--- src/rtl/delay_valid_var.sv ---
// delay_valid_var
//
// Purpose:
//   Delay line for WIDTH-bit data words that carry a valid tag. Words move
//   through DEPTH register stages, one stage per enabled clock edge. The
//   output tap is chosen at runtime, so the delay can be anywhere from
//   0 (combinational bypass) to DEPTH enabled edges. The line stalls with
//   en=0 and empties on flush, so it can follow the main pipeline it
//   shadows (writeback tags, hazard bookkeeping).
//
// Parameters:
//   WIDTH  data bits per entry (>= 1)
//   DEPTH  number of register stages, i.e. maximum delay (>= 1)
//   SEL_W  derived width of the tap select, $clog2(DEPTH+1)
//
// Ports:
//   clk        rising-edge clock
//   reset      synchronous, active-high; clears every stage
//   en         advance enable; 0 = every stage holds its value
//   flush      synchronous clear of every stage; lower priority than reset,
//              higher than en
//   sel        tap select, in enabled cycles of delay (0..DEPTH).
//              Values above DEPTH are clamped to DEPTH.
//   in         data in
//   in_valid   valid tag for in
//   out        data at the selected tap
//   out_valid  valid tag at the selected tap
//   count      (UTIL_DELAY_VALID_COUNT_EN only) registered number of stages
//              whose valid tag is set, counted over all stages regardless
//              of sel
//
// Configuration:
//   UTIL_DELAY_VALID_COUNT_EN  when defined, adds the count output and the
//                              counter that drives it. When undefined, the
//                              port and its logic do not exist.

module delay_valid_var #(
    parameter  int WIDTH = 4,
    parameter  int DEPTH = 2,
    localparam int SEL_W = $clog2(DEPTH + 1)
) (
    input  logic             clk,
    input  logic             reset,
    input  logic             en,
    input  logic             flush,
    input  logic [SEL_W-1:0] sel,
    input  logic [WIDTH-1:0] in,
    input  logic             in_valid,
`ifdef UTIL_DELAY_VALID_COUNT_EN
    output logic [SEL_W-1:0] count,
`endif
    output logic [WIDTH-1:0] out,
    output logic             out_valid
);

    // Stage k holds the word sampled k enabled edges ago.
    // Index 1 is the newest stage and index DEPTH the oldest.
    logic [WIDTH-1:0] stage_d [1:DEPTH];
    logic             stage_v [1:DEPTH];

    // Tap select after clamping out-of-range values to the last stage.
    logic [SEL_W-1:0] tap_sel;

    // Shift register. Reset and flush both empty the line and drop the word
    // presented in that cycle. A stall holds every stage, so the word keeps
    // its position and the delay counts only enabled edges.
    always_ff @(posedge clk) begin
        if (reset || flush) begin
            for (int k = 1; k <= DEPTH; k++) begin
                stage_d[k] <= '0;
                stage_v[k] <= 1'b0;
            end
        end else if (en) begin
            stage_d[1] <= in;
            stage_v[1] <= in_valid;
            for (int k = 2; k <= DEPTH; k++) begin
                stage_d[k] <= stage_d[k-1];
                stage_v[k] <= stage_v[k-1];
            end
        end
    end

    // A select above DEPTH is only possible when DEPTH+1 is not a power of
    // two. It reads the oldest stage.
    always_comb begin
        tap_sel = sel;
        if (sel > SEL_W'(DEPTH)) begin
            tap_sel = SEL_W'(DEPTH);
        end
    end

    // Output mux. sel=0 bypasses the line completely, so it follows the
    // input even during a stall. No stored state depends on sel, so
    // changing it takes effect in the same cycle.
    always_comb begin
        out       = in;
        out_valid = in_valid;
        for (int k = 1; k <= DEPTH; k++) begin
            if (tap_sel == SEL_W'(k)) begin
                out       = stage_d[k];
                out_valid = stage_v[k];
            end
        end
    end

`ifdef UTIL_DELAY_VALID_COUNT_EN
    // Occupancy counter updated on the same edge as the stages.
    // A valid word entering stage 1 adds one and a valid word leaving the
    // last stage subtracts one. When both happen on the same edge, the
    // count does not change. The maximum value is DEPTH, which always fits
    // in SEL_W bits.
    logic [SEL_W-1:0] count_q;

    always_ff @(posedge clk) begin
        if (reset || flush) begin
            count_q <= '0;
        end else if (en) begin
            case ({in_valid, stage_v[DEPTH]})
                2'b10:   count_q <= count_q + SEL_W'(1);
                2'b01:   count_q <= count_q - SEL_W'(1);
                default: count_q <= count_q;
            endcase
        end
    end

    assign count = count_q;
`endif

endmodule
--- config.mk ---
export PLATFORM = ihp-sg13g2
export DESIGN_NAME = delay_valid_var
export DESIGN_NICKNAME = d
export VERILOG_FILES = /design/src/rtl/delay_valid_var.sv
export SDC_FILE = /design/constraint.sdc
export NUM_CORES = 1
export LEC_CHECK = 0
export BUFFER_PORTS_ARGS = -buffer_cell sg13g2_buf_4
export CAP_MARGIN = 20
export CORE_AREA = 24 24 87 90
export CTS_BUF_LIST = sg13g2_buf_2 sg13g2_buf_4 sg13g2_buf_8
export DETAILED_ROUTE_END_ITERATION = 16
export DIE_AREA = 0 0 111 114
export GPL_ROUTABILITY_DRIVEN = 0
export PLACE_DENSITY = 0.47
export SETUP_SLACK_MARGIN = 0.15
export SLEW_MARGIN = 5
export SYNTH_ARGS = -nofsm -noshare
export SYNTH_HDL_FRONTEND = slang
export SYNTH_SLANG_ARGS = --single-unit
--- constraint.sdc ---
create_clock -name clk -period 0.8 [get_ports clk]
set_clock_uncertainty 0.05 [all_clocks]
set_input_delay 0.08 -clock clk [delete_from_list [all_inputs] [get_ports clk]]
set_output_delay 0.08 -clock clk [all_outputs]
set_load 0.02 [all_outputs]
### Word-level counts from Yosys, hierarchy flattened

Memories as Yosys holds them, arrays and structs flattened.
Index checks and enable logic that the tools add are counted.

* flip-flop bits (word level): 0
* memory bits (writable): 10
* input port bits: 11
* word-level logic and storage cells: 24
* memories kept: 2

* $lt $le $gt $ge: 1
* equal/unequal tests: 2
* muxes and demuxes: 14
* bitwise gates (word level): 4
* reduce and logical (&&, ||, !) cells: 1

Memories
* stage_d: depth 2, width 4, read ports 2, clocked after Yosys merged registers in 0, write ports 2, line 58 `logic [WIDTH-1:0] stage_d [1:DEPTH];`
* stage_v: depth 2, width 1, read ports 2, clocked after Yosys merged registers in 0, write ports 2, line 59 `logic stage_v [1:DEPTH];`

Operators by type and width (number)
* 4-bit 2-to-1 mux: 4
* 1-bit 2-to-1 mux: 9
* 1-bit bitwise OR: 4
* 2-bit by 1-bit == test with 1-bit output (second input constant): 1
* 2-bit == test (second input constant): 1
* 2-bit > comparator (second input constant): 1
* 2-bit 2-to-1 mux: 1
* 1-bit logical OR: 1

### Longest topological paths before layout

Gate-level depths: netlist of run 1.

* depth in word-level cells: 5
* depth in mapped cells: 3
* depth with buffers taken out: 2

### Worst setup path before layout of run 1

Ideal clock, no wire load.

* path type: register to output
* start point: memory stage_v[1]
* end point: output out_valid
* arrival: 0.441 ns
* data required time: 0.670 ns
* path slack: 0.229 ns
* stages on the path, launching flop included: 3
* buffers on the path: 0
* path through: dfrbpq_1 -> mux2_1 -> mux2_1

RTL lines
* from (decl): line 59
* to (decl): line 53 `output logic out_valid`

==> impl_metrics.json, run 1 <==
{
  "h-tree-depth": 1,
  "fin_area_mm2": 0.00136,
  "hpwl_um": 1430,
  "fin_total_pwr_uw": 996,
  "clk_latency_ps": 160,
  "slew-limit-headroom_pct": 93.2,
  "layout_commonest_cell": "buf_4",
  "pwr-share-clk_pct": 18.2,
  "antennaDiodeCount": 0,
  "powerDensity_mw_per_mm2": 734,
  "top_level_ports": 16,
  "clkSinkCount": 10,
  "p_int_uw": 835,
  "critPathCaptureType": "output pin",
  "setup_viol": 2,
  "syn2layout_area_growth_pct": 38.5,
  "path_max_fanout": 2,
  "pwr-share-seq_pct": 68.9,
  "start_util_pct": 25.8,
  "yosys_warnings": 1,
  "die_h_um": 114,
  "ant_nets": 0,
  "clk_pin_slew_ps": 60,
  "vias_per_cell": 4.85,
  "finalNetCount": 102,
  "cp.arrival_ps": 680,
  "netSwitchingPower_uw": 161,
  "grt_pass1_wl_um": 2970,
  "worstSetupPathType": "flop to output pin",
  "finalCriticalPeriod_ps": 806,
  "path_cells": "mux2_1 > mux2_1 > buf_4",
  "cp_slowest_cell": "dfrbpq_1",
  "antenna_found_initial": 0,
  "period_share_pct": 101,
  "num_rows": 16,
  "start_kind": "flop",
  "synthesis.area_um2": 980,
  "die_x_um": 111,
  "grt_pass1_vias": 483,
  "ys_ff_latch": 10,
  "worst-path-buf-inv": 1,
  "drv_cap": 0,
  "grt_max_degree": 9,
  "postCtsHoldBufs": 0,
  "outcome": "finished with violations",
  "finalMaxSlewViolations": 0,
  "drc_errors": 0,
  "cts.path.max_buffers": 2,
  "synth_cell_types": 9,
  "cp_slowest_stage_delay_ps": 190,
  "cts_root_buffer": "buf_2",
  "swShare_pct": 16.2,
  "hold_violations": 0,
  "syn_avg_cell_area_um2": 17.8,
  "fillers": 266,
  "setup_slack_ps": -5.67,
  "drt_iter0_markers": 35,
  "cp_top_family": "multiplexers",
  "first_pass_iters": 2,
  "yosysSeqAreaShare_pct": 50.0,
  "peakVddDrop_uv": 4180,
  "power_frac_comb_pct": 12.9,
  "crit_path_frequent_cell": "mux2_1",
  "grt_use_total_pct": 2.29,
  "critPathRequiredTime_ps": 670,
  "synth_top_area_share_pct": 50.0,
  "tap_cells": 0,
  "violations": "negative setup slack",
  "postSynthCellCount": 55,
  "totalWireLength_um": 1950,
  "hp-class": "input pin to flop",
  "cts_tree": "done",
  "layout_common_cells": "buf_4, mux2_1, nand2b_1, tiehi, nand2_1",
  "ys_top_cells_by_area": "dfrbpq_1, mux2_1, a21oi_1",
  "drv_fanout": 0,
  "grt-ovfl-total": 0,
  "vias": 432,
  "power_leakage_uw": 0.155,
  "placed_area_mm2": 0.00126,
  "fmax_mhz": 1240,
  "port_buffers": 15,
  "dieArea_mm2": 0.0127,
  "yosys.area.top_type": "dfrbpq_1",
  "tightest_slew_ps": 171,
  "numCtsBuffers": 3,
  "drive_gt1_share_pct": 31.5,
  "wl_per_cell_um": 21.9,
  "coreArea_mm2": 0.00380,
  "rsz0062_at_grt": "true"
}
-- per-stage QoR --
| stage | hold slack (ps) | cells | TNS (ps) | util (%) | worst slack [ps] |
|---|---|---|---|---|---|
| 2_1_floorplan | 132 | 64 | 0 | - | 229 |
| 3_3_place_gp | 206 | 79 | 0 | 33.1 | 110 |
| 3_5_place_dp | 210 | 79 | 0 | 33.1 | 111 |
| 4_1_cts | 29.2 | 87 | -52.4 | 34.9 | -15.5 |
| 5_1_grt | 27.1 | 89 | -264 | 35.7 | -58.2 |
| 6_report | 38.7 | 89 | -7.84 | 35.7 | -5.67 |
-- kinds of logic after synthesis --
| group | after synthesis | synth area share [%] |
|---|---|---|
| other | 1 | 0.741 |
| DFF | 10 | 50.0 |
| and+or+nand+nor | 21 | 17.6 |
| muxes | 10 | 18.5 |
| buffers and inverters | 3 | 3.89 |
| AOI/OAI and AO/OA | 10 | 9.26 |
-- cell usage after synthesis, drive strengths merged --
cell type	instances
a21oi	10
dfrbpq	10
mux2	10
nand2	10
nand2b	10
buf	3
or2	1
tiehi	1
-- per-layer routing --
| layer | global-route usage [%] | wire (um) | vias up |
|---|---|---|---|
| Metal5 | 0 | 0 | - |
| Metal3 | 4.04 | 896 | 0 |
| Metal2 | 5.28 | 1050 | 182 |
| Metal4 | 0 | 0 | 0 |
| Metal1 | - | - | 250 |
-- sequential cells by signal (all words and copies together) (netlist names) --
| name | flops |
|---|---|
| stage_d | 8 |
| stage_v | 2 |
-- power by group through the flow --
stage	sequential, uW	combinational [uW]	clock [uW]
detailed placement	698	123	0
floorplan	697	66.0	0
finish	687	129	181
CTS	686	127	189
global route	685	142	213
global placement	698	122	0
-- worst reg2reg max path: cells and delay by family, from the launching register on --
kind                   cells  stage delay (ps)
DFF                        1              200
buffers and inverters      2              150
and+or+nand+nor            1               70
AOI/OAI and AO/OA          1               60
-- repair_timing --
item | in CTS | in global routing
cloned | 0 | 0
setup buffers | 5 | 2
setup endpoints to repair | 5 | 5
pin swaps | 0 | 2
resized for setup | 3 | 4
-- worst paths after layout --
path | start | endpoint | slack (ps) | cells past startpoint
min reg2reg | stage_v[2] | stage_v[2] | 260 | 2
max reg2reg | stage_d[1][0] | stage_d[1][0] | 160 | 4
min | in[3] | stage_d[1][3] | 40 | 3
max | stage_d[1][0] | out[0] | -6 | 3
-- final cells by class --
cell class | instances | area [um^2] | area share (%)
clock buffers | 3 | 27.2 | 2.01
multi-input cells | 41 | 459 | 33.8
flip-flops and latches | 10 | 495 | 36.5
repair buffers | 25 | 303 | 22.3
tie cells | 10 | 72.6 | 5.35
Power figures use the tool's default switching activity.
==> run 2: changes to the inputs <==
- CTS_BUF_LIST: sg13g2_buf_2 sg13g2_buf_4 sg13g2_buf_8 -> sg13g2_buf_4 sg13g2_buf_8
==> run 2 against run 1 <==
Net effect: the run now ends clean; register-to-register slack improved by 20 ps; worst hold slack worse by 2.2 ps; first-iteration DRC count shrank 26%; wire length decreased by 3.3%; clock power rose by 36%; critical path depth unchanged; utilization is the same; critical path type unchanged; flip-flop and latch count did not move; fmax increased by 0.85%; worst setup slack better by 6.8 ps; non-clock buffer count down 1; highest routed layer unchanged.
==> impl_metrics.json, run 2 (synthesized netlist as in run 1, its figures left out) <==
{
  "clk_pin_slew_ps": 40,
  "hpwl_um": 1430,
  "pwr-share-seq_pct": 65.0,
  "worstSetupPathType": "flop to output pin",
  "cts_root_buffer": "buf_4",
  "reg.largest.list": "stage_d x8, stage_v x2",
  "drc_errors": 0,
  "cts_tree": "done",
  "period_share_pct": 99.9,
  "fin_area_mm2": 0.00136,
  "clk_latency_ps": 170,
  "fin_total_pwr_uw": 1060,
  "top_level_ports": 16,
  "rsz0062_at_grt": "true",
  "wl_metal3_um": 891,
  "critPathRequiredTime_ps": 670,
  "die_x_um": 111,
  "vias": 439,
  "fmax_mhz": 1250,
  "hp-class": "input pin to flop",
  "dieArea_mm2": 0.0127,
  "tightest_slew_ps": 157,
  "drv_cap": 0,
  "grt_max_degree": 9,
  "ant_nets": 0,
  "register_area_um2": 495,
  "tap_cells": 0,
  "coreArea_mm2": 0.00380,
  "port_buffers": 15,
  "antenna_found_initial": 0,
  "start_util_pct": 25.8,
  "grt_use_total_pct": 2.28,
  "largest_reg_flops": 8,
  "path_max_fanout": 3,
  "layout_commonest_cell": "buf_4",
  "num_rows": 16,
  "multi_input_area_um2": 450,
  "fillers": 266,
  "first_pass_iters": 4,
  "fin_hold_ws_ps": 36.5,
  "metal4_length_um": 0,
  "clkSinkCount": 10,
  "swShare_pct": 15.2,
  "hold_violations": 0,
  "grt-ovfl-total": 0,
  "outcome": "complete, no violations",
  "critical_path.startpoint": "stage_d[1][2]",
  "peakVddDrop_uv": 11300,
  "cts.path.max_buffers": 2,
  "p_int_uw": 901,
  "drt_iter0_markers": 26,
  "h-tree-depth": 1,
  "pre_cts_slack_ps": 111,
  "wl_per_cell_um": 21.4,
  "pwr-share-clk_pct": 23.2,
  "start_kind": "flop",
  "syn2layout_area_growth_pct": 38.5,
  "finalMaxSlewViolations": 0,
  "vias_per_cell": 4.99,
  "finalCriticalPeriod_ps": 799,
  "layout_common_cells": "buf_4, mux2_1, nand2_1, nand2b_1, tiehi",
  "slew-limit-headroom_pct": 93.7,
  "setup_slack_ps": 1.15,
  "powerDensity_mw_per_mm2": 784,
  "cp.arrival_ps": 670,
  "antennaDiodeCount": 0,
  "power_frac_comb_pct": 11.9,
  "top_layer": "Metal3",
  "grt_pass1_wl_um": 2960,
  "grt_pass1_vias": 480,
  "power_leakage_uw": 0.155,
  "numCtsBuffers": 3,
  "hp-start": "in[3]",
  "r2r_start": "stage_d[1][3]",
  "drive_gt1_share_pct": 29.5,
  "die_h_um": 114,
  "setup_viol": 0,
  "largest-register": "stage_d",
  "metal2_length_um": 988,
  "finalNetCount": 101,
  "drv_fanout": 0,
  "netSwitchingPower_uw": 162,
  "placed_area_mm2": 0.00126,
  "totalWireLength_um": 1880,
  "critPathCaptureType": "output pin"
}
run 2: cell types whose count changed in the layout (fill, tap and decap cells not counted), sizes merged:
cell,delta
buf,-1
run 2: worst paths after layout:
kind | to | slack [ps] | depth (start not counted)
min | stage_d[1][3] | 40 | 3
min reg2reg | stage_v[2] | 250 | 2
max | out[2] | 1 | 3
max reg2reg | stage_d[1][3] | 180 | 4
run 2: metal layers:
layer / vias to the layer above / track usage [%]
Metal5: - / 0
Metal3: 0 / 4.04
Metal2: 190 / 5.24
Metal1: 249 / -
Metal4: 0 / 0
run 2: power by group through the flow:
stage          combinational [uW]  sequential, uW  clock (uW)
2_1_floorplan                66.0             697           0
3_3_place_gp                  122             698           0
3_5_place_dp                  123             698           0
4_1_cts                       126             691         256
5_1_grt                       140             690         280
6_report                      126             691         246
run 2: final cells by class:
class | count | share of cell area [%]
sequential | 10 | 36.5
multi-input combinational | 41 | 33.2
timing repair buffer | 24 | 21.8
clock buffer | 3 | 3.21
tie | 10 | 5.35
run 2: timing repair:
action | in CTS | in global routing
gates resized for setup | 3 | 2
endpoints found under the setup margin | 5 | 5
pin swaps | 0 | 1
hold buffers | 0 | 0
setup buffers | 4 | 2
run 2: critical path: stages, from the launching register on:
cell      delay (ps)
dfrbpq_2         190
mux2_1           110
mux2_1           120
buf_4             90
run 2: stage by stage:
step	instances	utilization (%)	TNS (ps)
2_1_floorplan	64	-	0
4_1_cts	86	35.1	-35.6
3_3_place_gp	79	33.1	0
3_5_place_dp	79	33.1	0
6_report	88	35.7	0
5_1_grt	88	35.7	-200
